## config.mk

```make
export PLATFORM = asap7
export DESIGN_NAME = detection_scheduler
export DESIGN_NICKNAME = d
export VERILOG_FILES = /design/src/rtl/detection_scheduler.sv
export SDC_FILE = /design/constraint.sdc
export NUM_CORES = 1
export LEC_CHECK = 0
export BUFFER_PORTS_ARGS = -buffer_cell BUFx2_ASAP7_75t_R
export CAP_MARGIN = 20
export CORE_ASPECT_RATIO = 1.25
export CORE_UTILIZATION = 45
export CORNER = WC
export DETAILED_ROUTE_END_ITERATION = 10
export GPL_ROUTABILITY_DRIVEN = 1
export HOLD_SLACK_MARGIN = 5.0
export PLACE_DENSITY = 0.69
export SLEW_MARGIN = 20
export SYNTH_ARGS = -nofsm -noshare
export SYNTH_HDL_FRONTEND = slang
export SYNTH_SLANG_ARGS = --single-unit
export TNS_END_PERCENT = 50
```

## constraint.sdc

```tcl
# times in ps, capacitances in fF
create_clock -name iClk -period 697 [get_ports iClk]
set_input_delay 0 -clock iClk [delete_from_list [all_inputs] [get_ports iClk]]
set_output_delay 0 -clock iClk [all_outputs]
set_load 1 [all_outputs]
```

## src/rtl/detection_scheduler.sv

```systemverilog
// rtl/detection_scheduler.sv - cascade detection window/stage scheduler (optional watchdog: DET_SCHED_WDOG_EN)
module detection_scheduler #(
  parameter int NUM_STAGES  = 4,
  parameter int NUM_WINDOWS = 4800,
  parameter int WDOG_CYCLES = 4095
) (
  input  logic        iClk,
  input  logic        iReset_n,
  input  logic        iStart,
  input  logic        iWin_valid,
  input  logic        iFull_FBR,
  input  logic        iFinish_HFG,
  input  logic        iFinish_Stage,
  input  logic        iPass,
  output logic        oReady_HFG,
  output logic        oRun_HFG,
  output logic        oRun_ANN,
  output logic [12:0] oAddr_OM,
  output logic [3:0]  oStage,
  output logic        oWin_done,
  output logic        oFace,
  output logic [12:0] oFace_cnt,
  output logic        oBusy,
  output logic        oFrame_done,
  output logic        oTimeout
);

  typedef enum logic [2:0] {IDLE, WAIT_WIN, HFG, ANN, RETIRE, DONE} state_t;

  localparam logic [3:0]  LAST_STAGE = 4'(NUM_STAGES - 1);
  localparam logic [12:0] LAST_WIN   = 13'(NUM_WINDOWS - 1);
  localparam logic [12:0] CNT_MAX    = 13'h1FFF;

  state_t state;
  logic   wdogHit;

`ifdef DET_SCHED_WDOG_EN
  localparam int WDW = (WDOG_CYCLES < 2) ? 1 : $clog2(WDOG_CYCLES + 1);
  logic [WDW-1:0] wdogCnt;
  logic           timeoutQ;

  // Watchdog fires once the current HFG/ANN visit has lasted WDOG_CYCLES cycles
  assign wdogHit  = ((state == HFG) || (state == ANN)) && (wdogCnt == WDW'(WDOG_CYCLES - 1));
  assign oTimeout = timeoutQ;
`else
  logic unusedWdog;
  assign unusedWdog = (WDOG_CYCLES != 0);
  assign wdogHit    = 1'b0;
  assign oTimeout   = 1'b0;
`endif

  // Scheduler FSM: every output is a register updated alongside the state
  always_ff @(posedge iClk) begin
    if (!iReset_n) begin
      state       <= IDLE;
      oReady_HFG  <= 1'b0;
      oRun_HFG    <= 1'b0;
      oRun_ANN    <= 1'b0;
      oAddr_OM    <= '0;
      oStage      <= '0;
      oWin_done   <= 1'b0;
      oFace       <= 1'b0;
      oFace_cnt   <= '0;
      oBusy       <= 1'b0;
      oFrame_done <= 1'b0;
`ifdef DET_SCHED_WDOG_EN
      wdogCnt     <= '0;
      timeoutQ    <= 1'b0;
`endif
    end else begin
      // Pulse outputs default low; a transition below raises them for one cycle
      oRun_HFG    <= 1'b0;
      oRun_ANN    <= 1'b0;
      oWin_done   <= 1'b0;
      oFace       <= 1'b0;
      oFrame_done <= 1'b0;
`ifdef DET_SCHED_WDOG_EN
      if ((state == HFG) || (state == ANN)) wdogCnt <= wdogCnt + 1'b1;
`endif
      case (state)
        IDLE: begin
          if (iStart) begin
            oAddr_OM  <= '0;
            oStage    <= '0;
            oFace_cnt <= '0;
            oBusy     <= 1'b1;
`ifdef DET_SCHED_WDOG_EN
            timeoutQ  <= 1'b0;
`endif
            state     <= WAIT_WIN;
          end
        end
        WAIT_WIN: begin
          if (iWin_valid) begin
            oRun_HFG   <= 1'b1;
            oReady_HFG <= 1'b1;
`ifdef DET_SCHED_WDOG_EN
            wdogCnt    <= '0;
`endif
            state      <= HFG;
          end
        end
        HFG: begin
          // Full BRAM and exhausted features are the same event for the classifier
          if (iFull_FBR || iFinish_HFG) begin
            oRun_ANN   <= 1'b1;
            oReady_HFG <= 1'b0;
`ifdef DET_SCHED_WDOG_EN
            wdogCnt    <= '0;
`endif
            state      <= ANN;
          end else if (wdogHit) begin
            oReady_HFG <= 1'b0;
            oWin_done  <= 1'b1;
            oStage     <= '0;
`ifdef DET_SCHED_WDOG_EN
            timeoutQ   <= 1'b1;
`endif
            state      <= RETIRE;
          end
        end
        ANN: begin
          if (iFinish_Stage) begin
            if (iPass && (oStage < LAST_STAGE)) begin
              oStage     <= oStage + 4'd1;
              oRun_HFG   <= 1'b1;
              oReady_HFG <= 1'b1;
`ifdef DET_SCHED_WDOG_EN
              wdogCnt    <= '0;
`endif
              state      <= HFG;
            end else begin
              // Retire bookkeeping is registered here so it is visible during RETIRE
              oWin_done <= 1'b1;
              oStage    <= '0;
              if (iPass) begin
                oFace <= 1'b1;
                if (oFace_cnt != CNT_MAX) oFace_cnt <= oFace_cnt + 13'd1;
              end
              state <= RETIRE;
            end
          end else if (wdogHit) begin
            oWin_done <= 1'b1;
            oStage    <= '0;
`ifdef DET_SCHED_WDOG_EN
            timeoutQ  <= 1'b1;
`endif
            state     <= RETIRE;
          end
        end
        RETIRE: begin
          if (oAddr_OM == LAST_WIN) begin
            oFrame_done <= 1'b1;
            state       <= DONE;
          end else begin
            oAddr_OM <= oAddr_OM + 13'd1;
            state    <= WAIT_WIN;
          end
        end
        DONE: begin
          oBusy <= 1'b0;
          state <= IDLE;
        end
        default: state <= IDLE;
      endcase
    end
  end

endmodule
```

# Yosys cells after proc, flatten, opt, wreduce, memory -nomap -nowiden

Cells that the tools add are included.

Word-level logic and storage cells: 85
Output and inout bits: 38
Bits in registers: 40
Input port bits: 8

Equality and inequality tests: 16
Multiplexer cells: 34
Bitwise logic cells: 3
Add/sub/neg operators: 3
Reduce and logical (&&, ||, !) cells: 17
Magnitude comparators: 1

Operators with widths:

| kind                                                | number |
|---|---|
| 2-to-1 mux 13 bit                                   | 6 |
| one-hot mux 13 bit (2 select lines)                 | 2 |
| adder 13 x 1 -> 13 bit (second input constant)      | 2 |
| 2-to-1 mux 3 bit                                    | 6 |
| inequality test 2 bit (second input constant)       | 9 |
| one-hot mux 3 bit (5 select lines)                  | 1 |
| == test 13 bit (second input constant)              | 1 |
| inequality test 13 bit (second input constant)      | 1 |
| 2-to-1 mux 1 bit                                    | 12 |
| 2-to-1 mux 4 bit                                    | 3 |
| AND reduction 3 bit                                 | 3 |
| one-hot mux 4 bit (2 select lines)                  | 1 |
| == test 3 x 2 -> 1 bit (second input constant)      | 2 |
| == test 3 bit (second input constant)               | 2 |
| AND reduction 2 bit                                 | 3 |
| AND reduction 6 bit                                 | 1 |
| nonzero test 2 bit                                  | 3 |
| AND reduction 5 bit                                 | 1 |
| adder 4 x 1 -> 4 bit (second input constant)        | 1 |
| < comparator 4 x 2 -> 1 bit (second input constant) | 1 |
| one-hot mux 1 bit (2 select lines)                  | 2 |
| AND reduction 4 bit                                 | 1 |
| OR reduction 4 bit                                  | 1 |
| == test 3 x 1 -> 1 bit (second input constant)      | 1 |
| 6 further kinds                                     | 8 |

# Longest topological paths before layout

Gate-level depths: netlist (run 1).

Word-level depth: 6
Depth in mapped cells: 8
Gate-level depth less buffers: 5

# Worst setup path after synthesis (run 1)

No wires, ideal clock.

Path kind: register to register
Start point: register oFace_cnt[3]
End point: register oFace_cnt[0]
Required time: 668.7 ps
Path slack: 309.6 ps
Clock period less this slack: 387.4 ps
Cell stages (with the launch flop): 7
Data arrival time: 359.1 ps
Path buffers: 1
Library setup time: 28.3 ps
Cells stage by stage: DFFHQNx1 OR4x1 NOR3x1 AO211x2 BUFx6f AND4x1 AO21x2

Word-level cells in the longest chain between the ends: 3

Ends and longest elaborated chain:

| what                            | line | source |
|---|---|---|
| from (decl)                     | 22   | `output logic [12:0] oFace_cnt,` |
| from (signal assigned)          | 138  | `if (oFace_cnt != CNT_MAX) oFace_cnt <= oFace_cnt + 13'd1;` |
| inequality test 13 bit          | 138  |  |
| inequality test 2 bit (no line) | --   |  |
| AND reduction 6 bit (no line)   | --   |  |

Every way passes these cells.
A chain may end at the register's enable or synchronous reset.

# Final worst setup path (run 1)

Start point: register state[1]
End point: register oFace

Word-level cells in the longest chain between the ends: 3

Ends and longest elaborated chain:

| what                         | line | source |
|---|---|---|
| from (decl)                  | 34   | `state_t state;` |
| from (signal assigned)       | 55   | `state <= IDLE;` |
| from (signal assigned)       | 90   | `state <= WAIT_WIN;` |
| from (signal assigned)       | 100  | `state <= HFG;` |
| == test 3 x 2 -> 1 bit       | 80   | `case (state)` |
| NOT 1 bit (no line)          | --   |  |
| OR reduction 4 bit (no line) | --   |  |
| to (signal assigned)         | 62   | `oFace <= 1'b0;` |
| to (signal assigned)         | 75   | `oFace <= 1'b0;` |
| to (signal assigned)         | 137  | `oFace <= 1'b1;` |
| to (decl)                    | 21   | `output logic oFace,` |

Every way passes these cells.

==> results of run 1 <==
## layer usage
layer / GRT usage (%) / wire length (um) / up-vias / part of all wire, %
M1: - / - / 1115 / -
M2: 15.5 / 262 / 1467 / 38
M3: 15.6 / 356 / 135 / 51
M4: 2.54 / 53 / 27 / 7.6
M5: 2.14 / 23 / 0 / 3.3
M6: 0 / 0 / 0 / 0
M7: 0 / 0 / - / 0
## per-stage QoR
stage                     power [mW]  cells
after global routing           0.119    407
after CTS                      0.116    407
after global placement        0.0914    385
final                          0.116    407
after detailed placement      0.0915    385
after floorplan               0.0885    295
## Yosys cell counts (all sizes together)
master   n  area [sq um]
AND2    19          1.66
NOR3     1         0.160
AOI21    3         0.350
NAND3    1         0.160
NAND2    9         0.787
AND5     3         0.350
OR4     11          1.14
AO31     1         0.233
TIELO    1        0.0437
OAI21    3         0.350
OA21    14          1.43
DFFHQN  38          11.1
AO33     1         0.146
AO221    5         0.729
AO21    16          1.43
AO22     3         0.423
OR3     14          1.24
AND3    19          1.68
AND4    17          1.75
OA31     2         0.437
OA211    5         0.583
INV     47          2.08
NOR2    12          1.05
AO32    13          1.52
AO211    3         0.700
OR2      8         0.700
BUF     23          1.90
OR5      1         0.117
## sequential cells by signal, summed over array words and instances, names as in the netlist
name and count:
oFace 1, oAddr_OM 13, oFace_cnt 13, state 3, oFrame_done 1, oStage 2
oRun_HFG 1, oRun_ANN 1, oWin_done 1, oReady_HFG 1, oBusy 1
## layout make-up
cell class	instances	area, sq um
clock buffers	7	0.510
repair buffers	57	4.16
multi-input cells	184	19.1
fillers	424	33.8
well taps	70	2.04
tie cells	3	0.131
clock inverters	1	0.0729
flip-flops and latches	38	11.1
inverters	47	2.08
## power groups by stage
stage | Sequential, mW | Clock [mW] | Combinational, mW
final | 0.0572 | 0.0253 | 0.0334
after global placement | 0.0594 | 0 | 0.0320
after detailed placement | 0.0594 | 0 | 0.0321
after CTS | 0.0572 | 0.0254 | 0.0332
after floorplan | 0.0568 | 0 | 0.0317
after global routing | 0.0575 | 0.0269 | 0.0351
## worst max-delay path, cell delays in order (launching register included)
cell and delay (ps):
DFFHQNx1 136, INVx1 82, AND3x1 102, AND2x2 69
AND3x1 42, BUFx2 29, AND2x2 28, BUFx2 25
## path summary, 6_finish.rpt
check | start | end | slack, ps | cells past startpoint
max | state[1] | oFace | 164 | 7
min | iFinish_HFG | state[1] | 15 | 5
max reg2reg | state[1] | oFace | 164 | 7
min reg2reg | oStage[1] | oStage[1] | 94 | 1
## cell families after synthesis
logic type | share of synthesized area (%)
AOI/OAI and AO/OA | 24.3
buffers and inverters | 11.6
other | 0.128
and+or+nand+nor | 31.5
DFF | 32.4
## timing repair
item | in CTS | in global routing
gates resized for setup | 0 | 0
setup buffers | 0 | 0
endpoints found under the hold margin | 11 | 0
hold buffers | 14 | 0
==> out/qor.yml, run 1 <==
floorplan:
  design.die.area_sq_um: 115
  core-area_sq_um: 73.0
  start_util_pct: 46.9
  io-pin-count: 46
  fp-row-count: 35
  fp.dieW_um: 9.80
  dieHeight_um: 11.7
logic_synthesis:
  ys_seq_area_share_pct: 32.4
  synthCells: 293
  postSynthAreaPerCell_sq_um: 0.117
  syn_area_sq_um: 34.2
  synth.distinct_cells: 37
  yosys_warnings: 1
  yosys_register_bits: 38
worst_setup_path:
  crit_required_ps: 757
  crit_arrival_ps: 593
  start_kind: "flip-flop"
  crit_path_end_kind: "flip-flop"
  critical_path_class: "reg2reg"
  cp_max_fo: 12
drt:
  dr.pass1.iters: 4
  via_per_inst: 6.74
  drt-wirelength-per-cell_um: 1.71
  route.detailed.drc: 0
  wl_um: 696
  ant_nets: 0
  vias: 2744
  drt_iter0_drc: 96
place:
  routabilityCongestion: 0.531
  portBuffers: 42
  place_area_sq_um: 37.6
  place_ws_ps: 210
  hpwl_um: 514
timing:
  rsz0062_at_grt: "false"
  tightest_slew_ps: 182
  finClkSkew_ps: 8.51
  max_slew_margin_pct: 43.2
  timing.final.max_slew_violations: 0
  clock.fmax_ghz: 1.88
  setup_viol: 0
  finalCritPeriodShare_pct: 76.5
  hold_viol: 0
  holdWs_ps: 15.5
  min_period_ps: 533
  setup_ws_ps: 164
  setup_tns_ps: 0
flow_run:
  maxCapViolations: 0
layout:
  nets: 344
  finalInstanceArea_sq_um: 39.2
  mostFrequentLayoutCells: "BUFx2 (64), INVx1 (45), DFFHQNx1 (38)"
  insertedDiodeCount: 0
  final_common_cell: "BUFx2"
  drive_above_1_share_pct: 38.0
  syn_to_final_growth_pct: 14.5
  final_core_util_pct: 53.7
clock_network:
  clk_path_buf_depth: 2
  clk_pin_slew_ps: 52
  cts_buffers: 5
  clock_latency_ps: 80
  cts.sinks: 38
  cts_tree: "built"
  htreeDepth: 2
  cts_root_buffer: "BUFx2"
grt:
  overflow: 0
  grt_pass1_wl_um: 1120
  grt_max_degree: 36
  grt_use_total_pct: 7.39
  grt_pass1_vias: 2578
power:
  seqPwrFrac_pct: 49.4
  clkPwrFrac_pct: 21.8
  power.switching_mw: 0.0378
  powerDensity_nw_per_um2: 2960
  p_leak_nw: 508
  power_frac_comb_pct: 28.8
  intPower_mw: 0.0775
  p_sw_share_pct: 32.7
  worst_ir_drop_vdd_mv: 0.917
min_path:
  hold_path_class: "in2reg"
run_status:
  status: "complete, no violations"
Power figures use the tool's default switching activity.
==> inputs of run 2 (changes only) <==
- clock period: 697 -> 510 ps (I/O delays scaled with it)
==> run 2 against run 1 <==
  * Design area up 1.2%
  * Via count grew 1.3%
  * Combinational power up 40%
  * Worst hold slack got worse by 1.8 ps
  * Sequential share of layout area fell by 0.34 points
  * First-iteration DRC count is 25% lower
  * Worst setup slack worse by 140 ps
  * Sequential power up 37%
  * Die area unchanged
  * Critical endpoint unchanged
==> out/qor.yml, run 2 (synthesis gave the netlist of run 1 again) <==
run_status:
  status: "complete, no violations"
layout:
  drive_above_1_share_pct: 38.5  # +0.55 points
  final_common_cell: "BUFx2"
  top_regs: "oAddr_OM: 13 flops, oFace_cnt: 13 flops, state: 3 flops"
  mostFrequentLayoutCells: "BUFx2 (66), INVx1 (45), DFFHQNx1 (38)"
  nets: 348  # +1.2%
  seqCellArea_sq_um: 11.1  # unchanged
  syn_to_final_growth_pct: 15.9
  insertedDiodeCount: 0  # unchanged
  multi_input_area_sq_um: 19.1  # unchanged
  n_fill_cell: 418  # -1.4%
clock_network:
  cts_root_buffer: "BUFx2"
  clk_path_buf_depth: 2  # unchanged
  clock_latency_ps: 80  # about the same
  cts_resized: 0  # unchanged
  cts.sinks: 38  # unchanged
  cts_buffers: 5  # unchanged
  cts_tree: "built"
  clk_pin_slew_ps: 57  # +5 ps
  htreeDepth: 2  # unchanged
worst_setup_path:
  critical_path_class: "reg2reg"
  max_stage_delay_ps: 136  # about the same
  slowest_stage: "DFFHQNx1"
  crit_path_end_kind: "flip-flop"
  path_cells: "INVx2, AND3x1, AND2x2, AND3x1, BUFx2, AND2x2, BUFx2"
  timing.critical_path.to: "oFace"
  worstReg2RegStart: "state[0]"
  crit_arrival_ps: 556  # -37 ps
  crit_required_ps: 576  # -181 ps
  cp-startpoint: "state[0]"
  cp_max_fo: 12  # unchanged
  worstRegToRegCells: 7  # unchanged
  r2r-end: "oFace"
  rrSetupSlack_ps: 20  # -144 ps
  start_kind: "flip-flop"
drt:
  drt-wirelength-per-cell_um: 1.70  # -0.73%
  route.detailed.drc: 0  # unchanged
  m2Wirelength_um: 266  # +1.5%
  vias: 2781  # +1.3%
  ant_nets: 0  # unchanged
  wl_m3_um: 353  # -0.84%
  m4_length_um: 52  # -1.9%
  dr.pass1.iters: 3  # -1
  drt_iter0_drc: 72  # -25%
  via_per_inst: 6.78  # +0.61%
  wl_um: 696  # unchanged
floorplan:
  start_util_pct: 46.9  # unchanged
  io-pin-count: 46  # unchanged
  fp-row-count: 35  # unchanged
  dieHeight_um: 11.7  # unchanged
  core-area_sq_um: 73.0  # unchanged
  design.die.area_sq_um: 115  # unchanged
  fp.dieW_um: 9.80  # unchanged
grt:
  overflow: 0  # unchanged
  grt_pass1_wl_um: 1160  # +3.4%
  grt_use_total_pct: 7.53  # +0.14 points
  grt_pass1_vias: 2609  # +1.2%
  grt_max_degree: 41  # +14%
timing:
  finClkSkew_ps: 8.36  # -0.151 ps
  max_slew_margin_pct: 36.6  # -6.6 points
  rsz0062_at_grt: "false"
  setup_viol: 0  # unchanged
  timing.final.max_slew_violations: 0  # unchanged
  finalCritPeriodShare_pct: 96.1  # +20 points
  hold_viol: 0  # unchanged
  clock.fmax_ghz: 2.04  # +8.7%
  tightest_slew_ps: 203  # +21.3 ps
  min_period_ps: 490  # -42.8 ps
  setup_tns_ps: 0  # unchanged
place:
  hpwl_um: 514  # about the same
  routabilityCongestion: 0.554  # +4.2%
  portBuffers: 42  # unchanged
flow_run:
  maxCapViolations: 0  # unchanged
power:
  finalPower_mw: 0.169  # +46%
  p_leak_nw: 521  # +2.6%
  powerDensity_nw_per_um2: 4250  # +44%
  worst_ir_drop_vdd_mv: 1.48  # +62%
min_path:
  min_path_cells: 5  # unchanged
  hold_path_class: "in2reg"
==> run 2: cell count changes in the layout (fill, tap and decap cells not counted), sizes merged <==
cell | before | now
BUF | 64 | 68
INV | 48 | 47
==> run 2: layer usage <==
layer,vias to the layer above,part of all wire (%),track usage (%)
M1,1122,-,-
M2,1487,38,16.5
M3,147,51,15.6
M4,25,7.5,2.26
M5,0,3.4,2.14
M6,0,0,0
M7,-,0,0
==> run 2: metrics by stage <==
| stage | hold WS (ps) | utilization, % | setup WS, ps | area, sq um | std cells |
|---|---|---|---|---|---|
| 5_1_grt | 9.79 | 54.4 | 6.57 | 39.7 | 410 |
| 2_1_floorplan | 4.97 | - | 123 | 34.3 | 295 |
| 6_report | 13.7 | 54.4 | 19.9 | 39.7 | 410 |
| 3_3_place_gp | 46.3 | 51.9 | 76.3 | 37.9 | 389 |
| 3_5_place_dp | 46.2 | 51.9 | 71.6 | 37.9 | 389 |
| 4_1_cts | 12.0 | 54.4 | 25.6 | 39.7 | 410 |
==> run 2: how the worst min path moves through the flow <==
stage | start | end
finish | iFinish_HFG | state[1]
CTS | iFinish_HFG | state[1]
detailed placement | iFinish_Stage | oWin_done
global route | iFinish_HFG | state[1]
floorplan | iFinish_Stage | oWin_done
global placement | iFinish_Stage | oWin_done
==> run 2: power breakdown <==
group / switching, mW / internal, mW / total (mW)
clock: 0.0230 / 0.0207 / 0.0438
sequential: 0.00437 / 0.0736 / 0.0781
combinational: 0.0249 / 0.0214 / 0.0467
total: 0.0523 / 0.116 / 0.169
==> run 2: layout make-up <==
cell class	instances	share of cell area [%]
Tap cell	70	5.15
Multi-Input combinational cell	184	48.2
Clock buffer	7	1.95
Sequential cell	38	27.9
Timing Repair Buffer	61	11.2
Tie cell	3	0.331
Inverter	47	5.26
==> run 2: worst max-delay path, delay by kind of cell, from the launching register on <==
kind | cells | cell delay [ps]
simple gates | 4 | 242
flops | 1 | 136
buf+inv | 3 | 97
==> run 2: repair_timing <==
| action | CTS | global route |
|---|---|---|
| hold buffers | 14 | 0 |
| setup buffers | 0 | 0 |
| endpoints found under the hold margin | 11 | 0 |
